===== src/rtl/vector_mem_transfer.sv =====
// rtl/vector_mem_transfer.sv - memory <-> vector register transfer sequencer (16-beat LOAD/STORE)
module vector_mem_transfer #(
    parameter int WORD_W         = 32,
    parameter int VEC_W          = 512,
    parameter int ADDR_W         = 9,
    parameter int RADDR_W        = 2,
    parameter int MEM_RD_LATENCY = 1
) (
    input  logic               clk,
    input  logic               reset,
    input  logic               start,
    input  logic               op_store,
    input  logic [ADDR_W-1:0]  base_address,
    input  logic [RADDR_W-1:0] reg_address,
    input  logic [VEC_W-1:0]   reg_rdata,
    input  logic [WORD_W-1:0]  mem_data_out,
    output logic [ADDR_W-1:0]  mem_address,
    output logic               mem_read_enable,
    output logic               mem_write_enable,
    output logic [WORD_W-1:0]  mem_data_in,
    output logic               reg_we,
    output logic [RADDR_W-1:0] reg_waddr,
    output logic [VEC_W-1:0]   reg_wdata,
    output logic               busy,
    output logic               done
);
    localparam int BEATS  = VEC_W / WORD_W;
    localparam int BEAT_W = $clog2(BEATS);
    localparam int LAT    = MEM_RD_LATENCY;
    localparam logic [BEAT_W-1:0] LAST_BEAT = BEAT_W'(BEATS - 1);

    typedef enum logic [2:0] {
        S_IDLE,
        S_STORE,
        S_LOAD,
        S_LOAD_DRAIN,
        S_WB,
        S_DONE
    } state_t;

    state_t              state;
    logic [BEAT_W-1:0]   beat;
    logic [BEAT_W-1:0]   beat_inc;
    logic [ADDR_W-1:0]   base_q;
    logic [RADDR_W-1:0]  raddr_q;
    logic [VEC_W-1:0]    vec_buf;
    logic [VEC_W-1:0]    buf_next;

    // Read-return tracker: stage LAT-1 is valid in the cycle mem_data_out holds that beat.
    logic [LAT-1:0]      rd_vld;
    logic [BEAT_W-1:0]   rd_idx [LAT];

    logic                cap_en;
    logic [BEAT_W-1:0]   cap_idx;
    logic                last_cap;

    assign beat_inc = beat + BEAT_W'(1);

    always_comb begin
        cap_en   = rd_vld[LAT-1];
        cap_idx  = rd_idx[LAT-1];
        buf_next = vec_buf;
        if (cap_en) begin
            buf_next[int'(cap_idx)*WORD_W +: WORD_W] = mem_data_out;
        end
        last_cap = cap_en && (cap_idx == LAST_BEAT);
    end

    always_ff @(posedge clk or posedge reset) begin
        if (reset) begin
            state            <= S_IDLE;
            beat             <= '0;
            base_q           <= '0;
            raddr_q          <= '0;
            vec_buf          <= '0;
            rd_vld           <= '0;
            for (int k = 0; k < LAT; k++) begin
                rd_idx[k] <= '0;
            end
            mem_address      <= '0;
            mem_read_enable  <= 1'b0;
            mem_write_enable <= 1'b0;
            mem_data_in      <= '0;
            reg_we           <= 1'b0;
            reg_waddr        <= '0;
            reg_wdata        <= '0;
            busy             <= 1'b0;
            done             <= 1'b0;
        end else begin
            rd_vld[0] <= mem_read_enable;
            rd_idx[0] <= beat;
            for (int k = 1; k < LAT; k++) begin
                rd_vld[k] <= rd_vld[k-1];
                rd_idx[k] <= rd_idx[k-1];
            end
            vec_buf <= buf_next;

            case (state)
                S_IDLE: begin
                    if (start) begin
                        base_q      <= base_address;
                        raddr_q     <= reg_address;
                        beat        <= '0;
                        busy        <= 1'b1;
                        mem_address <= base_address;
                        if (op_store) begin
                            vec_buf          <= reg_rdata;
                            mem_data_in      <= reg_rdata[WORD_W-1:0];
                            mem_write_enable <= 1'b1;
                            state            <= S_STORE;
                        end else begin
                            mem_read_enable <= 1'b1;
                            state           <= S_LOAD;
                        end
                    end
                end
                S_STORE: begin
                    if (beat == LAST_BEAT) begin
                        mem_write_enable <= 1'b0;
                        mem_address      <= '0;
                        mem_data_in      <= '0;
                        done             <= 1'b1;
                        state            <= S_DONE;
                    end else begin
                        beat        <= beat_inc;
                        mem_address <= base_q + ADDR_W'(beat_inc);
                        mem_data_in <= vec_buf[int'(beat_inc)*WORD_W +: WORD_W];
                    end
                end
                S_LOAD: begin
                    if (beat == LAST_BEAT) begin
                        mem_read_enable <= 1'b0;
                        mem_address     <= '0;
                        state           <= S_LOAD_DRAIN;
                    end else begin
                        beat        <= beat_inc;
                        mem_address <= base_q + ADDR_W'(beat_inc);
                    end
                end
                S_LOAD_DRAIN: begin
                    // Write back in the cycle after the final word lands, including that word.
                    if (last_cap) begin
                        reg_we    <= 1'b1;
                        reg_waddr <= raddr_q;
                        reg_wdata <= buf_next;
                        done      <= 1'b1;
                        state     <= S_WB;
                    end
                end
                S_WB: begin
                    reg_we <= 1'b0;
                    done   <= 1'b0;
                    busy   <= 1'b0;
                    beat   <= '0;
                    state  <= S_IDLE;
                end
                S_DONE: begin
                    done  <= 1'b0;
                    busy  <= 1'b0;
                    beat  <= '0;
                    state <= S_IDLE;
                end
                default: state <= S_IDLE;
            endcase
        end
    end
endmodule


===== config.mk =====
export PLATFORM = asap7
export DESIGN_NAME = vector_mem_transfer
export DESIGN_NICKNAME = d
export VERILOG_FILES = /design/src/rtl/vector_mem_transfer.sv
export SDC_FILE = /design/constraint.sdc
export NUM_CORES = 2
export LEC_CHECK = 0
export BUFFER_PORTS_ARGS = -buffer_cell BUFx4_ASAP7_75t_R
export CORE_ASPECT_RATIO = 0.7
export CORE_MARGIN = 1
export CORE_UTILIZATION = 37
export CORNER = TC
export DETAILED_ROUTE_END_ITERATION = 10
export HOLD_SLACK_MARGIN = 10.0
export PLACE_DENSITY_LB_ADDON = 0.3
export SETUP_SLACK_MARGIN = 2.0
export SYNTH_ARGS = -nofsm -noshare
export SYNTH_HDL_FRONTEND = slang
export SYNTH_SLANG_ARGS = --single-unit

===== constraint.sdc =====
# times in ps, capacitances in fF
create_clock -name clk -period 4520 [get_ports clk]
set_input_delay 904 -clock clk [delete_from_list [all_inputs] [get_ports clk]]
set_output_delay 904 -clock clk [all_outputs]
set_load 3 [all_outputs]

Word-level counts from Yosys, hierarchy flattened
Index checks and enable logic that the tools add are counted.
Operators by class
  add/subtract/negate cells: 3
  multipliers: 0
  div/mod/pow operators: 0
  $lt $le $gt $ge: 0
  equality and inequality tests: 14
  shift-type cells: 3
  multiplexer cells: 34
  bitwise logic cells: 0
  reduce and logical (&&, ||, !) cells: 22
Operators by type and width (number)
  2-to-1 mux 512 bit: 4
  bitwise mux 512 bit: 1
  variable shift 32 x 33 -> 512 bit, first input constant: 1
  indexed part select 32 x 33 -> 512 bit: 1
  indexed part select 512 x 10 -> 32 bit: 1
  2-to-1 mux 32 bit: 3
  case mux 32 bit (2 select lines): 1
  negator 9 -> 33 bit: 1
  2-to-1 mux 9 bit: 2
  case mux 9 bit (2 select lines): 1
  inequality test 2 bit, second input constant: 7
  2-to-1 mux 3 bit: 4
  case mux 3 bit (4 select lines): 1
  case mux 4 bit (3 select lines): 1
  AND reduction 4 bit: 3
  AND reduction 2 bit: 5
  nonzero test 2 bit: 5
  adder 9 x 4 -> 9 bit: 1
  AND reduction 3 bit: 3
  == test 4 bit, second input constant: 2
  2-to-1 mux 1 bit: 8
  2-to-1 mux 4 bit: 2
  case mux 1 bit (2 select lines): 4
  == test 3 x 2 -> 1 bit, second input constant: 2
  9 further kinds: 12
Word-level totals
  flip-flop bits (word level): 1095
  bits in latches: 0
  bits in writable memories: 0
  memory bits (read-only): 0
  input port bits: 559
  output and inout bits: 560
  word-level logic and storage cells: 92
  memories kept: 0

Longest topological paths before layout
  word-level depth: 7
  gate-level depth with buffers: 11
  depth with buffers taken out: 9

Least setup slack after synthesis
No wires, ideal clock.
  kind: input port to flip-flop
  start point: input start
  end point: register vec_buf[420]
  setup time: 18.8 ps
  data arrival time: 1127.9 ps
  required time: 4501.2 ps
  path slack: 3373.3 ps
  stages: 7
  buffers on the path: 4
  cells stage by stage: BUFx2 -> AND3x1 -> AND3x1 -> BUFx2 -> BUFx2 -> BUFx2 -> OA21x2
Between the ends
  word-level cells in the longest chain between the ends: 2
Ends and longest elaborated chain
  from (decl): RTL line 11  | input logic start,
  2-to-1 mux 512 bit: RTL line 100  | if (start) begin
  2-to-1 mux 512 bit: RTL line 98  | case (state)
  to (signal assigned): RTL line 96  | vec_buf <= buf_next;
  to (signal assigned): RTL line 107  | vec_buf <= reg_rdata;
  to (decl): RTL line 46  | logic [VEC_W-1:0] vec_buf;
No other way between the ends.
A chain may end at the register's enable or synchronous reset.

Worst setup path in the final report
  start point: input start
  end point: register vec_buf[174]
The elaborated chain is that of the path after synthesis.

==> results.md <==
- Run status: finished, violations left
- Failing checks: max-slew violations
- Synthesized instance count: 6437
- Max_cap viols: 0
- Final TNS setup: 0 ps
- Seq/Total Area, Yosys: 0.4761
- Final setup viols: 0
- Boundary Pins: 1119
- Ratio of cells with drive above 1 in the final layout: 0.3986
- Die W: 60.02 µm
- Starting DRT DRC Count: 1830
- Via count: 71140
- Crit path max fanout: 110
- CP Class: in -> reg
- Layout fillers: 11890
- Worst skew pair latency: 104 ps
- Grt ovf: 0
- Detail Route Antenna Nets: 0
- Finished Cell Area: 0.001051 mm²
- Synthesis-stage register bit count: 1095
- Die area: 0.002558 mm²
- Pwr dens: 1507 mW/mm²
- Vias in the first global route: 59430
- Antenna Cells: 0
- Dpl cell area: 0.001015 mm²
- Row count: 150
- Min-delay worst type: reg -> reg
- WP data arrival: 1580 ps
- Maximum VDD drop: 0.6946 mV
- Final Hold Viols: 0
- Layout net count: 8842
- Peak Freq: 663.9 MHz
- Minimum clock period: 1506 ps
- Reg clk slew, reported paths: 20 ps
- Port buffer count: 1118
- Final slew viol count: 171
- CTS root buffer: BUFx16f
- Crit end category: flop
- Avg Vias per Cell: 8.100
- Yosys warnings: 1
- Final worst path period share: 0.3333
- Postcts setup bufs: 0
- RSZ-0062 raised after global routing: false
- Final WL: 34.69 mm
- CTS max path bufs: 3
- Most frequent cells in the layout: OA21x2 (1147), BUFx4 (1118), DFFASRHQNx1 (1095), TIEHIx1 (1095), INVx1 (802)
- Pin count of the biggest net entering global routing: 151
- Mapped cell area: 871.9 µm²
- FF-to-FF path depth: 9
- Slew headroom: -0.3034
- Mean Syn Cell Area: 0.1355 µm²
- CTS Buf Count: 58
- DR WL/cell: 3.950 µm
- Fin Clk Skew: 14.89 ps
- GRT Total Usage: 0.1557
- Drt pass-1 iters: 4
- CTS-repair resized insts: 0
- Core ar.: 0.002349 mm²
- Hold Buf Count CTS: 0
- First-pass GRT wire length: 45.80 mm
- Setup crit start kind: input pin
- Routability cong.: 0.6109
- Critical Path RT: 4594 ps
- Worst Tran Pin Value: 417.1 ps
- Clk sinks: 1095
- Synth cell types: 38
- CTS tree: built
- DRC: 0
- Max H-tree Level: 2
- Area Overhead vs Synth: 20.48%
- Starting Density: 0.3712
- Die Y: 42.62 µm
- Total design power: 1.583 mW
- Commonest non-fill, non-tap cell in the layout: OA21x2
- P_leak: 834.3 nW
- Hold Crit Depth: 1
- Hpwl dp: 25.42 mm
critical path, cell delays in order:
cell	delay, ps
BUFx4	31
INVx1	13
OR5x1	25
BUFx6f	37
BUFx3	105
BUFx3	87
BUFx6f	81
BUFx3	79
OR2x2	47
OA21x2	22
metrics by stage:
| stage | setup WS (ps) | hold WS, ps | instances | util |
|---|---|---|---|---|
| floorplan | 537.3 | 55.08 | 7531 | - |
| global placement | 2963 | 56.96 | 8667 | 0.4323 |
| detailed placement | 2956 | 58.49 | 8667 | 0.4323 |
| CTS | 3078 | 58.63 | 8776 | 0.4462 |
| global route | 3007 | 58.48 | 8782 | 0.4473 |
| finish | 3014 | 59.69 | 8782 | 0.4473 |
sequential cells by signal, summed over array words and instances (netlist names), 2 cells and up:
signal	flops
state	3
beat	4
reg_waddr	2
vec_buf	512
reg_wdata	512
mem_address	9
mem_data_in	32
raddr_q	2
cap_idx	4
base_q	9
synth_stat cells:
| cell type | count | area (µm²) |
|---|---|---|
| OR4x1 | 6 | 0.6124 |
| AO21x1 | 562 | 49.16 |
| OA211x2 | 228 | 26.59 |
| AO221x1 | 5 | 0.7290 |
| OR5x1 | 2 | 0.2333 |
| AND2x4 | 1 | 0.1458 |
| BUFx2 | 429 | 31.27 |
| AO22x1 | 2 | 0.2624 |
| OR3x2 | 1 | 0.1021 |
| OR3x1 | 134 | 11.72 |
| INVx3 | 1 | 0.07290 |
| NAND2x1 | 751 | 65.70 |
| AO222x2 | 32 | 5.599 |
| INVx2 | 2 | 0.1166 |
| AO32x1 | 3 | 0.3499 |
| XOR2x2 | 5 | 0.8019 |
| BUFx3 | 25 | 2.187 |
| OAI21x1 | 37 | 4.316 |
| FAx1 | 2 | 0.4082 |
| BUFx4f | 34 | 3.966 |
| OA22x2 | 2 | 0.2916 |
| MAJx2 | 1 | 0.1312 |
| DFFASRHQNx1 | 1095 | 415.1 |
| AND4x1 | 4 | 0.4082 |
| AND3x2 | 1 | 0.1021 |
| BUFx6f | 15 | 2.187 |
| NOR3x1 | 1 | 0.1604 |
| AND3x1 | 83 | 7.261 |
| NOR2x1 | 425 | 37.18 |
| AND2x2 | 74 | 6.474 |
| AOI22x1 | 1 | 0.1458 |
| INVx1 | 804 | 35.17 |
| OR2x2 | 516 | 45.14 |
| OA21x2 | 1147 | 117.1 |
| NAND2x2 | 1 | 0.1458 |
| TIEHIx1 | 1 | 0.04374 |
| XNOR2x2 | 3 | 0.4811 |
| AOI21x1 | 1 | 0.1166 |
layer usage:
metal  vias up  track usage  routed length, µm
M1       23250            -                  -
M2       40280       0.3563              11990
M3        6553       0.2977              15770
M4        1045      0.07178               5189
M5          10      0.04409               1738
M6           0            0                  2
M7           -            0                  0
power breakdown:
group          internal [mW]  switching [mW]
clock                  0.147           0.111
combinational          0.421           0.424
sequential             0.399          0.0810
total                  0.967           0.616
final cells by class:
cell class	instances	area, µm²	area share
Clock buffer	84	29.22	0.02781
Clock inverter	25	3.397	0.003234
Inverter	807	35.44	0.03374
Multi-Input combinational cell	4031	381.9	0.3635
Sequential cell	1095	415.1	0.3951
Tap cell	452	13.18	0.01255
Tie cell	1095	47.90	0.04559
Timing Repair Buffer	1193	124.5	0.1185
final timing paths:
path	to	start	slack (ps)
min	busy$_DFFE_PP0P_	busy$_DFFE_PP0P_	60
min reg2reg	busy$_DFFE_PP0P_	busy$_DFFE_PP0P_	60
max	vec_buf[174]$_DFF_PP0_	start	3014
max reg2reg	reg_wdata[459]$_DFFE_PP0P_	cap_idx[1]$_DFF_PP0_	3687
max in group asynchronous	vec_buf[200]$_DFF_PP0_	reset	3214
min in group asynchronous	reg_wdata[67]$_DFFE_PP0P_	reset	826
logic make-up (layout without fill, tap and decap cells):
| logic type | Yosys count | after routing | share of synthesized area |
|---|---|---|---|
| other | 1 | 1095 | 0.00005016 |
| AOI/OAI and AO/OA | 2020 | 2020 | 0.2347 |
| DFF | 1095 | 1095 | 0.4761 |
| buffers and inverters | 1310 | 2109 | 0.08598 |
| and+or+nand+nor | 2000 | 2000 | 0.2011 |
| adders and majority gates | 3 | 3 | 0.0006187 |
| xor gates and xnor gates | 8 | 8 | 0.001471 |
No activity file was read; power rests on OpenSTA's default activity.
